## src/rtl/mem_lsu_pkg.sv

```systemverilog
// rtl/mem_lsu_pkg.sv - shared types and alignment helpers for the split load/store unit
// Contents: mem_dt_e access types, errno_e completion codes (including EALIGN),
//   lsu_state_e sequencer states, lsu_is_aligned() and lsu_beats() helpers.
package mem_lsu_pkg;

  typedef enum logic [2:0] {
    MEM_DT_BYTE  = 3'd0,
    MEM_DT_UBYTE = 3'd1,
    MEM_DT_HALF  = 3'd2,
    MEM_DT_UHALF = 3'd3,
    MEM_DT_WORD  = 3'd4
  } mem_dt_e;

  typedef enum logic [2:0] {
    ENONE  = 3'd0,
    EFAULT = 3'd1,
    EBUS   = 3'd2,
    EALIGN = 3'd3
  } errno_e;

  typedef enum logic [1:0] {
    LSU_IDLE   = 2'd0,
    LSU_ACCESS = 2'd1,
    LSU_RESP   = 2'd2
  } lsu_state_e;

  function automatic logic lsu_is_aligned(input logic [1:0] addr_lo, input mem_dt_e dt);
    case (dt)
      MEM_DT_HALF, MEM_DT_UHALF: return (addr_lo[0] == 1'b0);
      MEM_DT_WORD:               return (addr_lo == 2'b00);
      default:                   return 1'b1;
    endcase
  endfunction

  // Returns the number of beats minus one, so it fits the 2-bit beat counter.
  function automatic logic [1:0] lsu_beats(input logic [1:0] addr_lo, input mem_dt_e dt);
    if (lsu_is_aligned(addr_lo, dt)) return 2'd0;
    if (dt == MEM_DT_WORD)           return 2'd3;
    return 2'd1;
  endfunction

endpackage

```

## src/rtl/mem_split_extend.sv

```systemverilog
// rtl/mem_split_extend.sv - sign/zero extension of the assembled load bytes
// Ports: asm_i  assembled load bytes (byte lane k = byte at addr+k)
//        dt_i   access type of the load
//        data_o extended 32-bit load result
module mem_split_extend
  import mem_lsu_pkg::*;
(
  input  logic [31:0] asm_i,
  input  mem_dt_e     dt_i,
  output logic [31:0] data_o
);

  always_comb begin
    data_o = asm_i;
    case (dt_i)
      MEM_DT_BYTE:  data_o = {{24{asm_i[7]}}, asm_i[7:0]};
      MEM_DT_UBYTE: data_o = {24'h0, asm_i[7:0]};
      MEM_DT_HALF:  data_o = {{16{asm_i[15]}}, asm_i[15:0]};
      MEM_DT_UHALF: data_o = {16'h0, asm_i[15:0]};
      default:      data_o = asm_i;
    endcase
  end

endmodule

```

## src/rtl/mem_split_lsu.sv

```systemverilog
// rtl/mem_split_lsu.sv - load/store sequencer splitting misaligned accesses into byte beats
// Ports: clk/rst_n clock and async active-low reset
//        req_*  request handshake (valid/ready) with addr, wdata, we, dt
//        resp_* one-cycle completion pulse with extended rdata and error code
//        mem_*  single-port data memory interface (combinational read)
module mem_split_lsu
  import mem_lsu_pkg::*;
#(
  parameter bit SPLIT_EN = 1'b1
) (
  input  logic        clk,
  input  logic        rst_n,
  input  logic        req_valid,
  output logic        req_ready,
  input  logic [31:0] req_addr,
  input  logic [31:0] req_wdata,
  input  logic        req_we,
  input  mem_dt_e     req_dt,
  output logic        resp_valid,
  output logic [31:0] resp_rdata,
  output errno_e      resp_err,
  output logic [31:0] mem_addr,
  output logic [31:0] mem_wd,
  output logic        mem_we,
  output mem_dt_e     mem_dt,
  input  logic [31:0] mem_rd,
  input  errno_e      mem_err
);

  lsu_state_e  state_q, state_d;
  logic [31:0] addr_q, addr_d, wdata_q, wdata_d;
  logic        we_q, we_d;
  mem_dt_e     dt_q, dt_d;
  logic [1:0]  last_q, last_d, beat_q, beat_d;
  logic [31:0] asm_q, asm_d, rdata_q, rdata_d;
  errno_e      err_q, err_d;
  logic [31:0] ext_data;

  // Extension sees the assembly value including the byte captured this beat,
  // so the final result is available at the edge that ends the last beat.
  mem_split_extend u_ext (
    .asm_i  (asm_d),
    .dt_i   (dt_q),
    .data_o (ext_data)
  );

  assign req_ready  = (state_q == LSU_IDLE);
  assign resp_valid = (state_q == LSU_RESP);
  assign resp_rdata = rdata_q;
  assign resp_err   = err_q;

  always_comb begin
    state_d  = state_q;
    addr_d   = addr_q;
    wdata_d  = wdata_q;
    we_d     = we_q;
    dt_d     = dt_q;
    last_d   = last_q;
    beat_d   = beat_q;
    asm_d    = asm_q;
    rdata_d  = rdata_q;
    err_d    = err_q;
    mem_addr = 32'h0;
    mem_wd   = 32'h0;
    mem_we   = 1'b0;
    mem_dt   = MEM_DT_WORD;
    case (state_q)
      LSU_IDLE: begin
        if (req_valid) begin
          addr_d  = req_addr;
          wdata_d = req_wdata;
          we_d    = req_we;
          dt_d    = req_dt;
          last_d  = lsu_beats(req_addr[1:0], req_dt);
          beat_d  = 2'd0;
          asm_d   = 32'h0;
          if (!SPLIT_EN && !lsu_is_aligned(req_addr[1:0], req_dt)) begin
            err_d   = EALIGN;
            rdata_d = 32'h0;
            state_d = LSU_RESP;
          end else begin
            err_d   = ENONE;
            state_d = LSU_ACCESS;
          end
        end
      end
      LSU_ACCESS: begin
        mem_we = we_q;
        // last_q == 0 only for aligned requests: one native-width access.
        if (last_q == 2'd0) begin
          mem_addr = addr_q;
          mem_dt   = dt_q;
          mem_wd   = wdata_q;
          asm_d    = mem_rd;
        end else begin
          mem_addr = addr_q + {30'h0, beat_q};
          mem_dt   = we_q ? MEM_DT_BYTE : MEM_DT_UBYTE;
          mem_wd   = wdata_q >> {beat_q, 3'b000};
          asm_d[{beat_q, 3'b000} +: 8] = mem_rd[7:0];
        end
        if (mem_err != ENONE) begin
          err_d   = mem_err;
          rdata_d = we_q ? 32'h0 : ext_data;
          state_d = LSU_RESP;
        end else if (beat_q == last_q) begin
          rdata_d = we_q ? 32'h0 : ext_data;
          state_d = LSU_RESP;
        end else begin
          beat_d = beat_q + 2'd1;
        end
      end
      LSU_RESP: state_d = LSU_IDLE;
      default:  state_d = LSU_IDLE;
    endcase
  end

  always_ff @(posedge clk or negedge rst_n) begin
    if (!rst_n) begin
      state_q <= LSU_IDLE;
      addr_q  <= 32'h0;
      wdata_q <= 32'h0;
      we_q    <= 1'b0;
      dt_q    <= MEM_DT_WORD;
      last_q  <= 2'd0;
      beat_q  <= 2'd0;
      asm_q   <= 32'h0;
      rdata_q <= 32'h0;
      err_q   <= ENONE;
    end else begin
      state_q <= state_d;
      addr_q  <= addr_d;
      wdata_q <= wdata_d;
      we_q    <= we_d;
      dt_q    <= dt_d;
      last_q  <= last_d;
      beat_q  <= beat_d;
      asm_q   <= asm_d;
      rdata_q <= rdata_d;
      err_q   <= err_d;
    end
  end

endmodule

```

## config.mk

```make
export PLATFORM = asap7
export DESIGN_NAME = mem_split_lsu
export DESIGN_NICKNAME = d
export VERILOG_FILES = /design/src/rtl/mem_lsu_pkg.sv /design/src/rtl/mem_split_extend.sv /design/src/rtl/mem_split_lsu.sv
export SDC_FILE = /design/constraint.sdc
export NUM_CORES = 1
export LEC_CHECK = 0
export ABC_CLOCK_PERIOD_IN_PS = 680
export BUFFER_PORTS_ARGS = -buffer_cell BUFx2_ASAP7_75t_R
export CORE_MARGIN = 0.75
export CORE_UTILIZATION = 50
export CORNER = TC
export DETAILED_ROUTE_END_ITERATION = 8
export PLACE_DENSITY = 0.72
export SETUP_SLACK_MARGIN = 15.0
export SYNTH_ARGS = -nofsm -noshare
export SYNTH_HDL_FRONTEND = slang
export SYNTH_SLANG_ARGS = --single-unit
```

## constraint.sdc

```tcl
# times in ps, capacitances in fF
create_clock -name clk -period 680 [get_ports clk]
set_clock_uncertainty 15 [all_clocks]
set_input_delay 170 -clock clk [delete_from_list [all_inputs] [get_ports clk]]
set_output_delay 170 -clock clk [all_outputs]
set_load 2 [all_outputs]
```

==> flow_summary.ini, run 1 <==
[synthesis]
ys_warn_count = 1
synthFlopType = DFFASRHQNx1
synth_area_per_cell_sq_um = 0.141
synth_most_common_cell = DFFASRHQNx1
ys_ff_latch = 141
synthTopCellsByCount = 141 x DFFASRHQNx1, 107 x AO21x1, 91 x INVx1
ys_types = 37
synth.area.top_cells = DFFASRHQNx1 45%, AO21x1 7.9%, NOR2x1 5.2%
synth_top_area_share_pct = 44.9
netlist_area_sq_um = 119
ys_async_sr_fraction_pct = 100
synthCells = 843
ys_seq_area_share_pct = 44.9
post-synth-top-area-cell = DFFASRHQNx1

[global_routing]
grt-ovfl-total = 0
grt_pass1_wl_um = 4260
use_m4_pct = 3.75
first_global_vias = 8235
grt_usage_pct = 11.7
grt_max_degree = 129
gr-usage-m2_pct = 28.8
use_m3_pct = 21.8
grt-busiest-layer = M2

[timing]
finalCritPeriodShare_pct = 96.7
max_freq_mhz = 1520
finalSetupTns_ps = 0
period_minus_slack_ps = 657
final_hold_viol_count = 0
slew_headroom_pct = 4.99
setup_viol = 0
slew_violations = 0
whs_ps = 42.2
tightest_slew_ps = 304
fin_ws_ps = 22.8
rsz0062_at_grt = true

[detailed_routing]
wl_per_cell_um = 2.17
drt_iter0_markers = 276
wl_m4_um = 336
remaining_drc_errors = 0
routed_via_density = 7.14
vias = 9103
drtPass1Iterations = 4
wl_m2_um = 1020
antenna_left = 0
wl_um = 2760
wl_m3_um = 1280

[pwr]
clkPwrFrac_pct = 15.2
p_comb_share_pct = 51.3
power_w = 0.00153
p_int_w = 0.000893
p_per_area_nw_per_um2 = 10600
p_leak_nw = 101
ir_drop_v = 0.00437
pwr-share-seq_pct = 33.5
p_sw_w = 0.000641
sw_frac_of_total_pct = 41.8

[clock_tree]
cts.htree.levels = 4
cts_sinks = 141
insertion_delay_ps = 83
clkTransAtPathRegs_ps = 15
cts_tree = done
cts.path.max_buffers = 2
numCtsBuffers = 17
cts-root-buf = BUFx4
hold_buffers = 0

[cells_and_area]
nets = 1257
drive_gt1_share_pct = 35.0
stdcell_count = 1275
n_fill_cell = 1294
antenna_cells = 0
syn_to_final_growth_pct = 21.7

[worst_hold_path]
hp-class = reg -> reg

[floorplanning]
die_h_um = 16.9
die_w_um = 16.9
design.portCount = 211
die_area_sq_um = 287
start_util_pct = 51.2
core-area_sq_um = 233
num_rows = 56

[setup_path]
cp.arrival_ps = 472
cp.required_ps = 495
end_kind = output pin
cp-start-kind = flop
path_max_fanout = 15
critical_path_class = reg -> out

[placement]
port_buffers = 210
pre_cts_ws_ps = 68.1
dp_hpwl_um = 1960
gp_congestion = 0.547
dp.cells = 1235

[run]
cap_violations = 0

[run_status]
status = finished clean
-- state kept, by name, summed over array words and instances (netlist names) --
register	count
wdata_q	32
last_q	2
dt_q	3
we_q	1
resp_rdata	32
addr_q	32
resp_err	3
state_q	2
asm_q	32
beat_q	2
-- worst paths after layout --
check	cells after the start	slack, ps	end	startpoint
min in group asynchronous	1	83	wdata_q[6]$_DFFE_PN0P_	rst_n
max	7	23	mem_addr[12]	last_q[1]$_DFFE_PN0P_
max in group asynchronous	2	417	wdata_q[3]$_DFFE_PN0P_	rst_n
max reg2reg	7	114	resp_rdata[30]$_DFFE_PN0P_	state_q[0]$_DFFE_PN0P_
min	1	42	resp_rdata[12]$_DFFE_PN0P_	resp_rdata[12]$_DFFE_PN0P_
min reg2reg	1	42	resp_rdata[12]$_DFFE_PN0P_	resp_rdata[12]$_DFFE_PN0P_
-- logic make-up after synthesis --
logic type               share of synthesized area [%]
XOR/XNOR                                          2.69
flip-flops                                        44.9
AO/OA/AOI/OAI                                     25.2
buffers and inverters                             8.32
other                                           0.0367
adder cells (fa/ha/maj)                          0.171
AND/OR/NAND/NOR                                   18.7
-- cell type report --
type | count | area (sq um) | share of cell area, %
well taps | 112 | 3.27 | 2.25
flip-flops and latches | 141 | 53.5 | 36.9
tie cells | 141 | 6.17 | 4.26
clock buffers | 20 | 3.95 | 2.73
inverters | 92 | 4.04 | 2.79
multi-input cells | 532 | 55.8 | 38.5
clock inverters | 12 | 1.04 | 0.715
repair buffers | 225 | 17.1 | 11.8
-- placed cells by master (no fill, tap or decap), types with 10 or more instances in the layout --
cell type,Yosys,final
NAND2x1,30,29
OR4x1,11,10
BUFx2,70,209
OAI22x1,27,27
OA211x2,15,15
AND3x1,36,36
DFFASRHQNx1,141,141
AO21x1,107,107
XOR2x2,18,18
NOR2x1,71,71
AND2x2,54,54
AO221x1,12,12
OA21x2,28,28
BUFx10,0,18
OR3x1,23,23
INVx1,91,91
AOI21x1,19,19
AO32x1,15,15
TIEHIx1,1,141
BUFx3,7,12
OAI21x1,15,15
-- metrics by stage --
step                      utilization [%]  instance area, sq um
after floorplan                         -                   125
after global routing                 62.3                   145
after CTS                            61.9                   144
after detailed placement             59.6                   139
final                                62.3                   145
after global placement               59.6                   139
-- routing by layer --
metal	up-vias	share of wire [%]
M5	0	4.5
M2	4943	37
M1	3358	-
M3	676	46
M7	-	0
M4	126	12
M6	0	0
-- power by group through the flow --
stage          registers (W)  clock network [W]  logic, W
2_1_floorplan       0.000491                  0  0.000671
3_3_place_gp        0.000518                  0  0.000772
3_5_place_dp        0.000518                  0  0.000777
4_1_cts             0.000514           0.000234  0.000783
5_1_grt             0.000524           0.000242  0.000827
6_report            0.000515           0.000233  0.000787
-- repair_timing --
action	4_1_cts	5_1_grt
endpoints found under the setup margin	14	4
gates cloned	1	0
resized for setup	2	1
setup buffers	2	4
pin swaps	1	5
-- critical path, cell delays in order (launching register included) --
cell	delay, ps
DFFASRHQNx1	82
AND2x4	42
OR5x2	68
OR4x2	60
OR5x1	57
XOR2x2	38
AND2x4	18
BUFx2	21
Note: power is estimated with default switching activity, not from simulation.
==> run 2: changes to the inputs <==
Settings changed: CTS_BUF_LIST set to BUFx8_ASAP7_75t_R.
==> run 2 against run 1 <==
Against the previous run:
- sequential power barely moved
- final cell count decreased by 0.39%
- combinational power down 0.6%
- flip-flop and latch count did not move
- via count up 0.63%
- total power fell by 2.5%
- worst hold slack barely moved
- routed wire length fell by 0.22%
- global-route usage is 0.093 points lower
==> flow_summary.ini, run 2 (synthesized netlist as in run 1, its figures left out) <==
[placement]
gp_congestion = 0.547
dp_hpwl_um = 1960
port_buffers = 210
pre_cts_ws_ps = 68.1

[pwr]
p_leak_nw = 98.1
p_per_area_nw_per_um2 = 10400
ir_drop_v = 0.00469

[detailed_routing]
wl_per_cell_um = 2.17
wl_m3_um = 1270
routed_via_density = 7.21
wl_m4_um = 333
drtPass1Iterations = 4
antenna_left = 0
top_layer = M5
drt_iter0_markers = 238
remaining_drc_errors = 0
wl_m2_um = 1020
wl_um = 2760
vias = 9160

[run_status]
status = finished clean

[cells_and_area]
nets = 1252
finish.utilization_pct = 61.6
drive_gt1_share_pct = 34.6
layout_commonest_cell = BUFx2
final_cell_mix = 209 x BUFx2, 141 x DFFASRHQNx1, 141 x TIEHIx1
antenna_cells = 0
syn_to_final_growth_pct = 20.4
n_fill_cell = 1305

[run]
cap_violations = 0

[floorplanning]
start_util_pct = 51.2
die_w_um = 16.9
core-area_sq_um = 233
die_area_sq_um = 287
die_h_um = 16.9
num_rows = 56
design.portCount = 211

[timing]
max_freq_mhz = 1540
period_minus_slack_ps = 648
fin_ws_ps = 32.1
slew_violations = 0
finalCritPeriodShare_pct = 95.3
whs_ps = 42.2
tightest_slew_ps = 305
final_hold_viol_count = 0
rsz0062_at_grt = false
finalSetupTns_ps = 0
setup_viol = 0
slew_headroom_pct = 4.69

[setup_path]
critical_path_class = reg -> out
path_max_fanout = 7
cp.required_ps = 495
r2r_cells = 7
cp.arrival_ps = 463
end_kind = output pin
r2r-end = resp_rdata[29]$_DFFE_PN0P_
r2r_slack_ps = 118
cp-start-kind = flop
regToRegStartpoint = state_q[0]$_DFFE_PN0P_

[clock_tree]
cts.htree.levels = 4
cts_sinks = 141
cts.path.max_buffers = 2
hold_buffers = 0
cts_tree = done
clkTransAtPathRegs_ps = 16
numCtsBuffers = 17
insertion_delay_ps = 62
cts-root-buf = BUFx8

[worst_hold_path]
hp-class = reg -> reg
hp-start = resp_rdata[12]$_DFFE_PN0P_
holdPathEnd = resp_rdata[12]$_DFFE_PN0P_
min_delay_path_depth = 1

[global_routing]
grt_usage_pct = 11.6
grt-ovfl-total = 0
first_global_vias = 8215
grt_max_degree = 129
grt_pass1_wl_um = 4230
[run 2: cell count changes in the layout (fill, tap and decap cells not counted), sizes merged]
cell	delta
BUF	-7
INV	+2
[run 2: cell type report]
class                           count  area, sq um  area share, %
Multi-Input combinational cell    532         55.8           38.9
Inverter                           92         4.04           2.82
Tap cell                          112         3.27           2.28
Clock buffer                       18         3.15           2.20
Clock inverter                     14         1.15          0.804
Tie cell                          141         6.17           4.30
Sequential cell                   141         53.5           37.3
Timing Repair Buffer              220         16.3           11.4
[run 2: worst max path at each step]
stage | cells past startpoint | to | from | slack, ps
3_3_place_gp | 9 | mem_addr[25] | addr_q[0]$_DFFE_PN0P_ | 70
6_report | 9 | mem_addr[12] | beat_q[0]$_DFFE_PN0P_ | 32
2_1_floorplan | 12 | mem_addr[12] | beat_q[0]$_DFFE_PN0P_ | 23
5_1_grt | 9 | mem_addr[12] | beat_q[0]$_DFFE_PN0P_ | 16
4_1_cts | 9 | mem_addr[12] | beat_q[0]$_DFFE_PN0P_ | 26
3_5_place_dp | 9 | mem_addr[25] | addr_q[0]$_DFFE_PN0P_ | 68
[run 2: power breakdown]
| group | switching (W) | internal (W) |
|---|---|---|
| registers | 0.000119 | 0.000395 |
| clock network | 0.000101 | 0.0000986 |
| logic | 0.000416 | 0.000367 |
[run 2: repair_timing]
| item | in CTS | in global routing |
|---|---|---|
| setup buffers | 1 | 1 |
| pin swaps | 0 | 1 |
| endpoints found under the setup margin | 6 | 3 |
| cloned | 0 | 1 |
| resized for setup | 2 | 0 |
[run 2: layer usage]
layer,track usage [%],vias up
M1,-,3348
M2,28.5,4975
M3,21.6,714
M4,3.67,123
M5,3.94,0
M6,0,0
M7,0,-
[run 2: stage by stage]
stage / instances / power (W) / area, sq um
after floorplan: 983 / 0.00116 / 125
after global placement: 1235 / 0.00129 / 139
after detailed placement: 1235 / 0.00130 / 139
after CTS: 1268 / 0.00149 / 143
after global routing: 1270 / 0.00155 / 143
final: 1270 / 0.00150 / 143
[run 2: critical path: stages, from the launching register on]
cell	delay [ps]
DFFASRHQNx1	60
OR2x2	30
FAx1	20
INVx1	26
OR5x2	69
OR4x2	62
OR5x1	57
XOR2x2	38
AND2x4	18
BUFx2	21
==> run 3: changes to the inputs <==
Settings changed: RECOVER_POWER set to 25.
==> run 3 against run 2 <==
Against the previous run:
- the run now ends with max-slew violations unresolved
- utilization barely moved
- die area did not move
- global-route usage did not move
- critical path depth did not move
- sequential power barely moved
- total power barely moved
- first-iteration DRC count rose by 1.3%
- register-to-register slack barely moved
- worst hold slack did not move
- flip-flop and latch count did not move
- maximum frequency barely moved
- final cell count did not move
- highest routed layer unchanged
==> flow_summary.ini, run 3 (synthesized netlist as in run 1, its figures left out) <==
[run_status]
status = finished with violations
violations = max-slew violations

[cells_and_area]
stdcell_count = 1270
nets = 1252
antenna_cells = 0
drive_gt1_share_pct = 34.6
layout_commonest_cell = BUFx2
final_cell_mix = 211 x BUFx2, 141 x DFFASRHQNx1, 141 x TIEHIx1
finish.utilization_pct = 61.6
syn_to_final_growth_pct = 20.3

[clock_tree]
cts_sinks = 141
insertion_delay_ps = 63
cts.path.max_buffers = 2
cts-root-buf = BUFx8
cts.htree.levels = 4
numCtsBuffers = 17
cts_tree = done
clkTransAtPathRegs_ps = 16
hold_buffers = 0

[floorplanning]
design.portCount = 211
num_rows = 56
die_w_um = 16.9
start_util_pct = 51.2
die_area_sq_um = 287
core-area_sq_um = 233
die_h_um = 16.9

[run]
cap_violations = 0

[timing]
finalSetupTns_ps = 0
finalCritPeriodShare_pct = 95.3
final_hold_viol_count = 0
slew_headroom_pct = -40.1
setup_viol = 0
max_freq_mhz = 1540
fin_ws_ps = 32.0
period_minus_slack_ps = 648
rsz0062_at_grt = false
tightest_slew_ps = 448
slew_violations = 88

[detailed_routing]
wl_m2_um = 1020
vias = 9088
top_layer = M5
wl_m4_um = 333
remaining_drc_errors = 0
wl_um = 2750
antenna_left = 0
wl_per_cell_um = 2.17
drtPass1Iterations = 4
wl_m3_um = 1270
drt_iter0_markers = 241
routed_via_density = 7.16

[pwr]
ir_drop_v = 0.00468
power_w = 0.00150
p_per_area_nw_per_um2 = 10400
p_leak_nw = 97.9

[setup_path]
slowest_delay_ps = 69
worstPathCellList = OR2x2 -> FAx1 -> INVx1 -> OR5x2 -> OR4x2 -> OR5x1 -> XOR2x2 -> AND2x4 -> BUFx2
path_max_fanout = 7
path_buf_inv = 2
cp.arrival_ps = 463
end_kind = output pin
cp-start-kind = flop
cpLargestDelayFamily = simple AND/OR/NAND/NOR gates
slowest_stage = OR5x2
critical_path_class = reg -> out
cp.required_ps = 495

[global_routing]
grt_usage_pct = 11.6
grt_max_degree = 129
grt-ovfl-total = 0
first_global_vias = 8215
grt_pass1_wl_um = 4230

[worst_hold_path]
hp-class = reg -> reg

[placement]
port_buffers = 210
dp_hpwl_um = 1960
gp_congestion = 0.547
dp.cells = 1235
pre_cts_ws_ps = 68.1
run 3: changes by cell type in the layout (fill, tap and decap cells not counted):
cell    delta
BUFx6f     -1
BUFx4      -1
BUFx2      +2
run 3: where the power goes:
part / total (W) / internal [W] / switching (W)
clock network: 0.000199 / 0.0000986 / 0.000100
logic: 0.000782 / 0.000366 / 0.000415
registers: 0.000515 / 0.000396 / 0.000119
run 3: area by class of cell:
class	instances	area, sq um
Clock buffer	18	3.15
Clock inverter	14	1.15
Fill cell	1307	89.5
Inverter	92	4.04
Multi-Input combinational cell	532	55.8
Sequential cell	141	53.5
Tap cell	112	3.27
Tie cell	141	6.17
Timing Repair Buffer	220	16.2
run 3: path summary, 6_finish.rpt:
path	start	end	slack (ps)	cells past startpoint
worst min-delay path	resp_rdata[12]$_DFFE_PN0P_	resp_rdata[12]$_DFFE_PN0P_	42	1
worst max-delay path	beat_q[0]$_DFFE_PN0P_	mem_addr[12]	32	9
worst min register to register	resp_rdata[12]$_DFFE_PN0P_	resp_rdata[12]$_DFFE_PN0P_	42	1
max in group asynchronous	rst_n	resp_err[2]$_DFFE_PN0P_	249	2
min in group asynchronous	rst_n	wdata_q[6]$_DFFE_PN0P_	149	1
worst max register to register	state_q[0]$_DFFE_PN0P_	resp_rdata[29]$_DFFE_PN0P_	119	7
run 3: metal layers:
metal,up-vias,GRT usage [%]
M1,3348,-
M2,4930,28.5
M3,688,21.6
M4,122,3.67
M5,0,3.94
M6,0,0
M7,-,0
run 3: stage by stage:
stage	area (sq um)	hold slack, ps
2_1_floorplan	125	40.0
3_3_place_gp	139	42.5
3_5_place_dp	139	42.6
4_1_cts	143	42.2
5_1_grt	143	43.5
6_report	143	42.2
run 3: repair_timing:
item | in CTS | in global routing
endpoints found under the setup margin | 6 | 3
pin swaps | 0 | 1
cloned | 0 | 1
setup buffers | 1 | 1
gates resized for setup | 2 | 0
